### config.mk
export PLATFORM = asap7
export DESIGN_NAME = req_encoder
export DESIGN_NICKNAME = d
export VERILOG_FILES = /design/src/rtl/req_encoder_pkg.sv /design/src/rtl/enc_prio_pick.sv /design/src/rtl/req_encoder.sv
export SDC_FILE = /design/constraint.sdc
export NUM_CORES = 1
export LEC_CHECK = 0
export ABC_AREA = 1
export BUFFER_PORTS_ARGS = -buffer_cell BUFx2_ASAP7_75t_R
export CORE_MARGIN = 1
export CORE_UTILIZATION = 60
export CORNER = TC
export CTS_BUF_LIST = BUFx2_ASAP7_75t_R BUFx4_ASAP7_75t_R BUFx8_ASAP7_75t_R
export DETAILED_ROUTE_END_ITERATION = 10
export HOLD_SLACK_MARGIN = 2.0
export PLACE_DENSITY_LB_ADDON = 0.2
export SLEW_MARGIN = 20
export SYNTH_ARGS = -nofsm -noshare
export SYNTH_HDL_FRONTEND = slang
export SYNTH_SLANG_ARGS = --single-unit
### constraint.sdc
# times in ps, capacitances in fF
create_clock -name clk -period 610 [get_ports clk]
set_input_delay 122 -clock clk [delete_from_list [all_inputs] [get_ports clk]]
set_output_delay 122 -clock clk [all_outputs]
set_load 5 [all_outputs]
### src/rtl/req_encoder_pkg.sv
// Shared types and helpers for req_encoder: FSM state encoding and index/one-hot conversion.
package req_encoder_pkg;

  localparam int unsigned MAX_N = 16;
  localparam int unsigned MAX_W = 4;

  typedef enum logic {
    IDLE  = 1'b0,
    OFFER = 1'b1
  } state_t;

  function automatic logic [MAX_N-1:0] onehot(input logic [MAX_W-1:0] idx);
    return MAX_N'(1) << idx;
  endfunction

  // Successor of idx modulo n; the round-robin search begins here.
  function automatic logic [MAX_W-1:0] next_index(input logic [MAX_W-1:0] idx,
                                                  input int unsigned n);
    return MAX_W'((32'(idx) + 32'd1) % n);
  endfunction

endpackage

### src/rtl/enc_prio_pick.sv
// Combinational circular priority picker: the first set bit of vec at or after start wins.
module enc_prio_pick #(
  parameter int N = 4,
  parameter int W = $clog2(N)
) (
  input  logic [N-1:0] vec,
  input  logic [W-1:0] start,
  output logic         found,
  output logic [W-1:0] index
);

  logic [W-1:0] cand;

  // NOTE: every output of a combinational block gets a default first, so no path can infer a latch.
  always_comb begin
    found = 1'b0;
    index = '0;
    cand  = '0;
    for (int i = 0; i < N; i++) begin
      cand = start + W'(i);
      if (!found && vec[cand]) begin
        found = 1'b1;
        index = cand;
      end
    end
  end

endmodule

### src/rtl/req_encoder.sv
// Sequential N-to-log2(N) request encoder with a valid/ready output.
// Define REQ_ENCODER_RR_EN for round-robin selection; the default is lowest-index priority.
module req_encoder
  import req_encoder_pkg::*;
#(
  parameter  int N = 4,
  localparam int W = $clog2(N)
) (
  input  logic         clk,
  input  logic         rst,
  input  logic [N-1:0] req_in,
  input  logic         out_ready,
  output logic         out_valid,
  output logic [W-1:0] out_code,
  output logic [N-1:0] pending,
  output logic         dropped
);

  state_t       state_q, state_d;
  logic [N-1:0] pending_q, pending_d;
  logic         out_valid_q, out_valid_d;
  logic [W-1:0] out_code_q, out_code_d;
  logic         dropped_q, dropped_d;

  logic         accept;
  logic [N-1:0] code_oh, served, rest, pick_vec;
  logic [W-1:0] pick_start, pick_idx;
  logic         pick_found;

  assign accept   = out_valid_q & out_ready;
  assign code_oh  = N'(onehot(MAX_W'(out_code_q)));
  assign served   = accept ? code_oh : '0;
  assign rest     = pending_q & ~code_oh;
  // While offering, the next pick must skip the code being handed over.
  assign pick_vec = (state_q == OFFER) ? rest : pending_q;

`ifdef REQ_ENCODER_RR_EN
  logic [W-1:0] rr_ptr_q, rr_ptr_d;

  assign rr_ptr_d   = accept ? out_code_q : rr_ptr_q;
  assign pick_start = W'(next_index(MAX_W'(rr_ptr_d), N));

  always_ff @(posedge clk or posedge rst) begin
    if (rst) rr_ptr_q <= W'(N - 1);
    else     rr_ptr_q <= rr_ptr_d;
  end
`else
  assign pick_start = '0;
`endif

  enc_prio_pick #(.N(N), .W(W)) u_pick (
    .vec   (pick_vec),
    .start (pick_start),
    .found (pick_found),
    .index (pick_idx)
  );

  always_comb begin
    state_d     = state_q;
    out_valid_d = out_valid_q;
    out_code_d  = out_code_q;
    pending_d   = (pending_q & ~served) | req_in;
    dropped_d   = |(req_in & pending_q & ~served);

    unique case (state_q)
      IDLE: begin
        if (pick_found) begin
          out_code_d  = pick_idx;
          out_valid_d = 1'b1;
          state_d     = OFFER;
        end
      end
      OFFER: begin
        if (accept) begin
          if (pick_found) begin
            out_code_d = pick_idx;
          end else begin
            out_valid_d = 1'b0;
            state_d     = IDLE;
          end
        end
      end
      default: state_d = IDLE;
    endcase
  end

  // NOTE: state registers use non-blocking assignments so every flop samples pre-edge values.
  always_ff @(posedge clk or posedge rst) begin
    if (rst) begin
      state_q     <= IDLE;
      pending_q   <= '0;
      out_valid_q <= 1'b0;
      out_code_q  <= '0;
      dropped_q   <= 1'b0;
    end else begin
      state_q     <= state_d;
      pending_q   <= pending_d;
      out_valid_q <= out_valid_d;
      out_code_q  <= out_code_d;
      dropped_q   <= dropped_d;
    end
  end

  assign out_valid = out_valid_q;
  assign out_code  = out_code_q;
  assign pending   = pending_q;
  assign dropped   = dropped_q;

endmodule

== Word level (Yosys, flattened, before mapping) ==
Cells that the tools add are included.
Cells by class
  shifts and indexed selects: 1
  eq/ne operators: 3
  multiply operators: 0
  order comparisons: 0
  muxes and demuxes: 19
  bitwise operators: 9
  reduce and logical (&&, ||, !) cells: 8
  add/sub/neg operators: 0
  divide/modulo/power cells: 0
Operators with widths (count)
  4-bit bitwise AND: 4
  1-bit 2-to-1 mux: 10
  2-bit 2-to-1 mux: 4
  4-bit 2-to-1 mux: 2
  4-bit inverter: 2
  2-bit inequality test, second input constant: 2
  4-bit OR: 1
  1-bit case mux with 2 select lines: 2
  2-bit case mux with 2 select lines: 1
  4-bit OR reduction: 1
  1-bit by 2-bit << shifter with 4-bit output, first input constant: 1
  1-bit logical AND: 3
  1-bit logical NOT: 3
  3-bit AND reduction: 1
  2-bit by 1-bit inequality test with 1-bit output, second input constant: 1
  1-bit bitwise AND: 1
  1-bit inverter: 1
Storage, ports and cells
  bits in writable memories: 0
  memories: 0
  input bits: 7
  flip-flop bits (word level): 9
  word-level logic and storage cells: 45
  bits in read-only memories: 0
  bits in latches: 0
  output and inout bits: 8

== Logic depth before layout (Yosys ltp) ==
Gate-level depths: netlist of the first run.
  depth in word-level cells: 17
  depth in mapped cells: 8
  depth with buffers taken out: 7

== By module ==
A second synthesis of the first run with hierarchy kept.
Second synthesis, totals
  cell total of the unflattened synthesis: 109
  area total of the unflattened synthesis: 13.836 µm²
By module, submodules not included
  req_encoder: seq. area each 3.412 µm², times used 1, area an instance 8.252 µm², cells an instance 61
  enc_prio_pick: seq. area each 0.000 µm², times used 1, area an instance 5.584 µm², cells an instance 48

== Worst setup path after synthesis of the first run ==
Ideal clock, no wire load.
  path kind: input to register
  from: in out_ready
  to: reg out_code_q[0] (netlist: out_code[0])
  data arrival time: 226.2 ps
  buffers on the path: 0
  stages on the path: 6
  required time: 588.6 ps
  slack: 362.4 ps
  setup time: 21.4 ps
  path through: INVx1 > NOR2x1 > NOR2x1 > AOI21x1 > NAND2x1 > NAND2x2
On the way
  word-level cells in the longest chain between the ends: 2
RTL lines
  start, declared: line req_encoder.sv:12  | input logic out_ready,
  1-bit bitwise AND: line req_encoder.sv:30  | assign accept = out_valid_q & out_ready;
  2-bit by 1-bit inequality test with 1-bit output (no line)
  end signal, assigned: line req_encoder.sv:99  | out_code_q <= out_code_d;
  end, declared: line req_encoder.sv:22  | logic [W-1:0] out_code_q, out_code_d;
Every way passes these cells.
A chain may end at the register's enable or synchronous reset.

== Worst setup path after layout of the first run ==
  from: reg out_code_q[1] (netlist: out_code[1])
  to: out out_code[1]
RTL lines
  end, declared: line req_encoder.sv:14  | output logic [W-1:0] out_code,
No word-level cell between the ends.

==> results of run 1 <==
## flip-flops by register name, summed over array words and instances, names as in the netlist
name	cells
state_q	1
out_code	2
out_valid	1
pending	4
dropped	1
## power breakdown
group	total (W)	switching, W	internal (W)
registers	0.0000315	0.00000969	0.0000218
clock network	0.0000129	0.00000628	0.00000662
logic	0.0000550	0.0000345	0.0000205
total	0.0000994	0.0000504	0.0000489
## synthesized netlist by cell type
| master | n |
|---|---|
| AO21x1 | 5 |
| AOI21x1 | 5 |
| BUFx12f | 2 |
| BUFx4f | 1 |
| DFFASRHQNx1 | 9 |
| INVx1 | 11 |
| INVx2 | 3 |
| INVx8 | 2 |
| NAND2x1 | 9 |
| NAND2x2 | 5 |
| NAND3x1 | 1 |
| NOR2x1 | 9 |
| OA21x2 | 2 |
| OA22x2 | 1 |
| OAI21x1 | 7 |
| OR3x1 | 1 |
| TIEHIx1 | 1 |
## per-layer routing
layer	wire length (um)	global-route usage (%)	part of all wire [%]
M4	18	3.341	11
M6	0	0	0
M3	77	13.62	49
M2	56	11.00	36
M7	0	0	0
M5	4	2.209	2.5
## worst min-delay path, stage by stage (launching register included)
cell and delay, ps:
DFFASRHQNx1 57, AO21x1 20, NAND2x1 9
## stage by stage
stage                     utilization (%)  instances
after floorplan                         -         82
after global placement              75.00        121
after detailed placement            75.00        121
after CTS                           76.93        125
after global routing                76.93        125
final                               76.93        125
## worst max path at each step
stage | start | endpoint | slack, ps
after global placement | out_code[1] | out_code[1] | 330
final | out_code[1] | out_code[1] | 283
after floorplan | out_ready | out_code[0] | 362
after detailed placement | out_code[1] | out_code[1] | 329
after global routing | out_code[1] | out_code[1] | 277
after CTS | out_code[1] | out_code[1] | 282
## cells in the final DEF (no fill, tap or decap)
cell type    synthesis  routed
BUFx2                0      18
INVx1               11      11
NOR2x1               9       9
NAND2x1              9       9
DFFASRHQNx1          9       9
TIEHIx1              1       9
OAI21x1              7       7
NAND2x2              5       5
AOI21x1              5       5
AO21x1               5       5
INVx2                3       3
INVx8                2       2
OA21x2               2       2
NAND3x1              1       1
OA22x2               1       1
OR3x1                1       1
## layout make-up
class                      count  area, um^2  area share (%)
timing repair buffer          14       1.021           8.783
inverter                      16      0.9477           8.156
tap                           28      0.8165           7.026
multi-input combinational     45       4.739           40.78
tie                            9      0.3937           3.388
sequential                     9       3.412           29.36
clock buffer                   4      0.2916           2.509
## logic make-up after synthesis
logic type / after synthesis / share of synthesized area, %
simple gates: 25 / 26.08
compound gates: 20 / 22.35
buf+inv: 19 / 16.24
flops: 9 / 34.87
other cells: 1 / 0.4471
==> run metrics, run 1 <==
P_leak approximately 8.1 nW; Pwr Density 8554 nW/um^2; Final Power roughly 0.0001 W; Crit path depth 2; Bufs and invs on worst path 2; Worst Max-Slew Pin Slew between 100 and 150 ps; Seq cells post-synth 9; crit path time final approximately 330 ps; GRT overflow 0; r2r setup slk 351 ps; Die H 6.037 um; Ports 15; Worst-Skew Late Latency approximately 39 ps; antenna diode count 0; CORE AREA 15.10 um^2; first-pass GRT wire length roughly 280 um; Mapped Cells 74; CP peak stage delay around 110 ps; register area share after synthesis 34.87%; fmax around 3100 MHz; CP Capture Type output port; Reg clk slew, reported paths 19 ps; Layout area overhead 18.78%; hold path start pending[0]; Die X 6.037 um; Rows 14; VDD IR-drop max around 0.0018 V; Root Driver BUFx2; Setup violations, final 0; Max Slew Vio Count 0; FF-to-FF path depth 6; vias per cell ~5.3; crit start category flip-flop; cts hold-fix bufs 0; Fin. Hold Viols 0; Worst path slowest cell DFFASRHQNx1; setup bufs post-CTS 0; drt first pass iters 2; final setup TNS 0 ps; Final WS setup 282.8 ps; GPL Wtd Cong 0.5282; CTS tree built; area post-placement 11.33 um^2; aggregate global-route resource usage 6.208%; Post-Syn Area between 9 and 10 um^2; WS Path Type reg2out; CTS H-tree depth 1; Inserted Clock Buffers 3; Die ar. 36.45 um^2; post-DP HPWL around 130 um; outcome finished clean; mean post-synth cell area 0.1322 um^2; Final nets 105; WHS Path Cells 2; Post-route DRC 0; worst hold path type reg2reg; worst hold slack ~70 ps; largest net degree at the start of global routing 10; Starting Density between 60% and 70%; yosys warns 1; Yosys cell types 17; CTS Sinks 9; Vias about 660; Setup WS pre-CTS ~330 ps; r2r startpoint out_code[1]; RSZ-0062 raised after global routing no; Final period util 53.65%; area leader, netlist DFFASRHQNx1; ANT nets after route 0; Fillers between 90 and 100; final WL approximately 160 um; number of global-route vias before repair just under 700; drt initial violations 5; Max Cap Viol 0; worst-path fanout max 6; post-CTS sizing 0; share of layout cells above drive strength 1 31.96%; final instance area 11.62 um^2; worst rel slew slack between 50% and 60%; CTS max path bufs 2; Final Skew roughly 2.5 ps; top-area cell type share of the netlist area a little over a third; Worst Hold End pending[0]; CP cell instances INVx8 -> BUFx2; RR Endpoint out_code[0]; critical path's top delay family flip-flops; Critical Path RT a little under 500 ps; DR WL/cell 1.256 um; IO buf count 14; critical path arrival ~210 ps; synth top area cells DFFASRHQNx1 (35%), OAI21x1 (8.3%), NAND2x1 (8.0%)
No activity file was read; power rests on OpenSTA's default activity.
==> inputs of run 2 (changes only) <==
--- a/config.mk
+++ b/config.mk
@@ -8,7 +8,7 @@
 export ABC_AREA = 1
 export BUFFER_PORTS_ARGS = -buffer_cell BUFx2_ASAP7_75t_R
 export CORE_MARGIN = 1
-export CORE_UTILIZATION = 60
+export CORE_UTILIZATION = 56
 export CORNER = TC
 export CTS_BUF_LIST = BUFx2_ASAP7_75t_R BUFx4_ASAP7_75t_R BUFx8_ASAP7_75t_R
 export DETAILED_ROUTE_END_ITERATION = 10
==> constraint.sdc (replaced) <==
# times in ps, capacitances in fF
create_clock -name clk -period 340 [get_ports clk]
set_input_delay 68 -clock clk [delete_from_list [all_inputs] [get_ports clk]]
set_output_delay 68 -clock clk [all_outputs]
set_load 5 [all_outputs]
==> run 2 against run 1 <==
  * Setup slack worse by 210 ps
  * Sequential power is 79% higher
  * Register-to-register slack worse by 260 ps
  * Clock skew is 0.31 ps lower
  * Design area is 0.50% higher
  * Non-clock buffer count stayed put
  * Final cell count is 1.6% higher
  * Critical path type unchanged
  * Largest power group unchanged
  * Highest routed layer unchanged
==> run metrics, run 2 (synthesized netlist as in run 1, its figures left out) <==
Root Driver BUFx2 (unchanged); combinational share of power 55.2% (was 55.3%); critical path arrival 203 ps (was 205 ps); largest net degree at the start of global routing 10 (unchanged); Final Skew 2.168 ps (was 2.479 ps); aggregate global-route resource usage 5.650% (was 6.208%); crit path from out_code[1] (unchanged); Layout area overhead 19.38% (was 18.78%); outcome finished clean (unchanged); Fin. Hold Viols 0 (unchanged); worst rel slew slack 61.64% (was 59.53%); final setup TNS 0 ps (unchanged); IO buf count 14 (unchanged); drt first pass iters 2 (unchanged); max FFs per register 4 (unchanged); M3 Usage GRT 12.04% (was 13.62%); Max Cap Viol 0 (unchanged); Max Slew Vio Count 0 (unchanged); Worst-Skew Late Latency 39 ps (about the same); Rows 15 (was 14); final WL 149 um (was 157 um); P_leak 8.080 nW (unchanged); M4 Use GR 2.810% (was 3.341%); FF-to-FF path depth 6 (unchanged); CTS max path bufs 2 (unchanged); crit path time final 270.6 ps; post-CTS sizing 0 (unchanged); CTS Sinks 9 (unchanged); M4 WL 15 um (was 18 um); worst hold path type in2async (was reg2reg); cts hold-fix bufs 0 (unchanged); post-DP HPWL 129.6 um (was 132.1 um); Reg clk slew, reported paths 19 ps (about the same); Flop pwr share 31.6% (was 31.7%); Inserted Clock Buffers 3 (unchanged); Setup violations, final 0 (unchanged); CORE AREA 16.62 um^2 (was 15.10 um^2); GPL Wtd Cong 0.4831 (was 0.5282); share of layout cells above drive strength 1 31.96% (unchanged); GR Util M2 10.78% (was 11.00%); M2 WL 49 um (was 56 um); worst-path fanout max 6 (unchanged); antenna diode count 0 (unchanged); RR Endpoint out_code[0] (unchanged); Final period util 79.58%; CTS H-tree depth 1 (unchanged); ANT nets after route 0 (unchanged); Ports 15 (unchanged); Die X 6.179 um (was 6.037 um); number of global-route vias before repair 655 (was 688); Die H 6.179 um (was 6.037 um); Pwr Density 15220 nW/um^2 (was 8554 nW/um^2); CP endpoint out_code[1] (unchanged); clock share of power 13.1% (was 13.0%); fmax ~3700 MHz; Die ar. 38.18 um^2 (was 36.45 um^2); M3 routed WL 78 um (was 77 um); VDD IR-drop max 0.004425 V (was 0.001752 V); DR WL/cell 1.173 um (was 1.256 um); r2r setup slk 88 ps (was 351 ps); Worst Max-Slew Pin Slew 122.7 ps (was 129.5 ps); commonest non-fill, non-tap cell in the layout BUFx2 (unchanged); Sw Ratio 50.65% (was 50.75%); vias per cell 5.126 (was 5.272); Starting Density 58.86% (was 64.77%); Vias 651 (was 659); CTS tree built (unchanged); RSZ-0062 raised after global routing no (unchanged); WS Path Type reg2out (unchanged); Post-route DRC 0 (unchanged); GRT overflow 0 (unchanged); r2r startpoint out_code[1] (unchanged); drt initial violations 17 (was 5); Final nets 105 (unchanged); most frequent cells in the layout BUFx2 (18), INVx1 (11) (unchanged); first-pass GRT wire length 258 um (was 275 um); crit start category flip-flop (unchanged); Top Usage Layer GRT M3 (unchanged); cell-internal power 0.00008773 W (was 0.00004894 W); CP Capture Type output port (unchanged); switching power 0.00009007 W (was 0.00005045 W); setup bufs post-CTS 0 (unchanged); Critical Path RT 272 ps (was 488 ps); Final Power 0.0001778 W (was 0.00009940 W)
-- run 2: cell counts in the layout (fill, tap and decap cells not counted) --
No cell type changed its count.
-- run 2: final cells by class --
cell class | count | area, um^2
fillers | 106 | 4.943
multi-input cells | 45 | 4.739
flip-flops and latches | 9 | 3.412
repair buffers | 14 | 1.021
inverters | 16 | 0.9477
well taps | 30 | 0.8748
tie cells | 9 | 0.3937
clock buffers | 4 | 0.2916
-- run 2: power by group through the flow --
stage | clock, W | sequential (W) | combinational (W)
finish | 0.0000233 | 0.0000563 | 0.0000982
global route | 0.0000242 | 0.0000568 | 0.000103
CTS | 0.0000234 | 0.0000562 | 0.0000988
detailed placement | 0 | 0.0000571 | 0.0000985
global placement | 0 | 0.0000567 | 0.0000975
floorplan | 0 | 0.0000453 | 0.000110
-- run 2: layer usage --
metal	vias to the layer above	part of all wire (%)
M7	-	0
M6	0	0
M5	0	4.0
M4	10	10
M3	30	52
M2	350	33
M1	261	-
-- run 2: critical path, stage by stage (launching register included) --
cell and delay, ps:
DFFASRHQNx1 109, INVx8 21, BUFx2 31
-- run 2: per-stage QoR --
stage               instances  utilization (%)  setup WS [ps]  hold WS [ps]  area [um^2]
floorplan                  82                -          128.5         65.59        10.13
global placement          123            68.51          90.85         70.38        11.39
detailed placement        123            68.51          87.80         72.04        11.39
CTS                       127            70.26          69.75         42.10        11.68
global route              127            70.26          65.50         41.80        11.68
finish                    127            70.26          69.42         41.55        11.68
-- run 2: worst min-delay path by stage --
| stage | endpoint | cells after the start | slack (ps) |
|---|---|---|---|
| finish | pending[1] | 2 | 42 |
| global route | pending[1] | 2 | 42 |
| CTS | pending[1] | 2 | 42 |
| detailed placement | pending[0] | 2 | 72 |
| global placement | pending[0] | 2 | 70 |
| floorplan | dropped | 1 | 66 |
==> inputs of run 3 (changes only) <==
==> constraint.sdc (replaced) <==
# times in ps, capacitances in fF
create_clock -name clk -period 250 [get_ports clk]
set_input_delay 50 -clock clk [delete_from_list [all_inputs] [get_ports clk]]
set_output_delay 50 -clock clk [all_outputs]
set_load 5 [all_outputs]
==> run 3 against run 2 <==
  * Sequential share of layout area fell by 0.64 points
  * Register-to-register slack got worse by 55 ps
  * Largest power group unchanged
  * Clock-buffer cell count unchanged
  * Design area is 2.2% higher
  * Sequential power up 3.7%
  * Worst hold slack lost 19 ps
  * Total power grew 38%
  * Die area stayed put
  * Via count up 0.31%
  * Global-route usage about the same
==> run metrics, run 3 (synthesized netlist as in run 1, its figures left out) <==
critical path arrival 174 ps (was 203 ps); worst hold path type in2async (unchanged); ANT nets after route 0 (unchanged); clock share of power 12.9% (was 13.1%); Max Cap Viol 0 (unchanged); fmax around 4500 MHz; Setup WS pre-CTS 33.34 ps (was 87.80 ps); IO buf count 14 (unchanged); Reg clk slew, reported paths 18 ps (was 19 ps); FF-to-FF path depth 8 (was 6); Die ar. 38.18 um^2 (unchanged); Core Util, Final 71.84% (was 70.26%); P_leak 8.502 nW (was 8.080 nW); largest net degree at the start of global routing 10 (unchanged); r2r setup slk 33 ps (was 88 ps); Post-route DRC 0 (unchanged); Final WS setup 25.73 ps (was 69.42 ps); Rows 15 (unchanged); Die X 6.179 um (unchanged); Ports 15 (unchanged); outcome finished clean (unchanged); Vias 653 (was 651); Setup violations, final 0 (unchanged); worst-path fanout max 6 (unchanged); CTS tree built (unchanged); post-DP HPWL 124 um (was 129.6 um); cell-internal power 0.0001224 W (was 0.00008773 W); Worst-Skew Late Latency 39 ps (about the same); number of global-route vias before repair 665 (was 655); GRT overflow 0 (unchanged); max FFs per register 4 (unchanged); vias per cell 5.023 (was 5.126); Max Slew Vio Count 0 (unchanged); aggregate global-route resource usage 5.612% (was 5.650%); final setup TNS 0 ps (unchanged); Starting Density 58.86% (unchanged); combinational share of power 63.3% (was 55.2%); r2r startpoint out_code[0] (was out_code[1]); antenna diode count 0 (unchanged); worst rel slew slack 76.49% (was 61.64%); M4 WL 16 um (was 15 um); CTS Sinks 9 (unchanged); RR Endpoint out_code[0] (unchanged); crit start category flip-flop (unchanged); share of layout cells above drive strength 1 34.00% (was 31.96%); crit path time final between 200 and 250 ps; RSZ-0062 raised after global routing no (unchanged); drt first pass iters 2 (unchanged); CTS H-tree depth 1 (unchanged); VDD IR-drop max 0.004996 V (was 0.004425 V); Layout area overhead 22.06% (was 19.38%); final WL 144 um (was 149 um); Critical Path RT 200 ps (was 272 ps); Flop pwr share 23.8% (was 31.6%); Inserted Clock Buffers 3 (unchanged); Sw Ratio 50.06% (was 50.65%); Final Skew 2.062 ps (was 2.168 ps); Worst Max-Slew Pin Slew 75.23 ps (was 122.7 ps); WS Path Type reg2out (unchanged); commonest non-fill, non-tap cell in the layout BUFx2 (unchanged); CP Capture Type output port (unchanged); CORE AREA 16.62 um^2 (unchanged); Final Power 0.0002451 W (was 0.0001778 W); first-pass GRT wire length 254 um (was 258 um); CTS max path bufs 2 (unchanged); drt initial violations 18 (was 17); cts hold-fix bufs 0 (unchanged); final instance area 11.94 um^2 (was 11.68 um^2); GPL Wtd Cong 0.4846 (was 0.4831); Die H 6.179 um (unchanged); switching power 0.0001227 W (was 0.00009007 W); M2 WL 50 um (was 49 um); M3 routed WL 69 um (was 78 um); area post-placement 11.65 um^2 (was 11.39 um^2); most frequent cells in the layout BUFx2 (18), INVx1 (11) (unchanged); post-CTS sizing 0 (unchanged); Final nets 108 (was 105); Final period util 89.71%; DR WL/cell 1.108 um (was 1.173 um); Root Driver BUFx2 (unchanged); Fin. Hold Viols 0 (unchanged); setup bufs post-CTS 0 (unchanged); Pwr Density 20530 nW/um^2 (was 15220 nW/um^2)
## run 3: final cells by class
class                           instances  area (um^2)
Clock buffer                            4       0.2916
Fill cell                             105        4.680
Inverter                               16       0.9477
Multi-Input combinational cell         45        4.739
Sequential cell                         9        3.412
Tap cell                               30       0.8748
Tie cell                                9       0.3937
Timing Repair Buffer                   17        1.283
## run 3: per-layer routing
layer,vias up,track usage (%)
M7,-,0
M6,0,0
M5,2,3.241
M4,10,2.927
M3,31,10.62
M2,343,11.03
M1,267,-
## run 3: worst max-delay path: stages (launching register included)
cell and delay (ps):
DFFASRHQNx1 57, BUFx3 35, INVx8 13, BUFx2 28
## run 3: per-stage QoR
step / std cells / hold WS, ps
6_report: 130 / 22.99
5_1_grt: 130 / 23.20
4_1_cts: 130 / 23.73
3_5_place_dp: 126 / 69.28
3_3_place_gp: 126 / 69.08
2_1_floorplan: 82 / 47.59
## run 3: power groups by stage
stage / clock network [W] / registers (W) / logic (W)
2_1_floorplan: 0 / 0.0000615 / 0.000149
3_3_place_gp: 0 / 0.0000593 / 0.000155
3_5_place_dp: 0 / 0.0000596 / 0.000156
4_1_cts: 0.0000317 / 0.0000585 / 0.000156
5_1_grt: 0.0000332 / 0.0000590 / 0.000163
6_report: 0.0000316 / 0.0000584 / 0.000155
## run 3: how the worst max path moves through the flow
stage / from / endpoint / depth (start not counted)
final: out_code[1] / out_code[1] / 3
after global routing: out_code[1] / out_code[1] / 3
after CTS: out_code[1] / out_code[1] / 3
after detailed placement: out_code[0] / out_code[0] / 8
after global placement: out_code[0] / out_code[0] / 8
after floorplan: out_code[1] / out_code[0] / 8
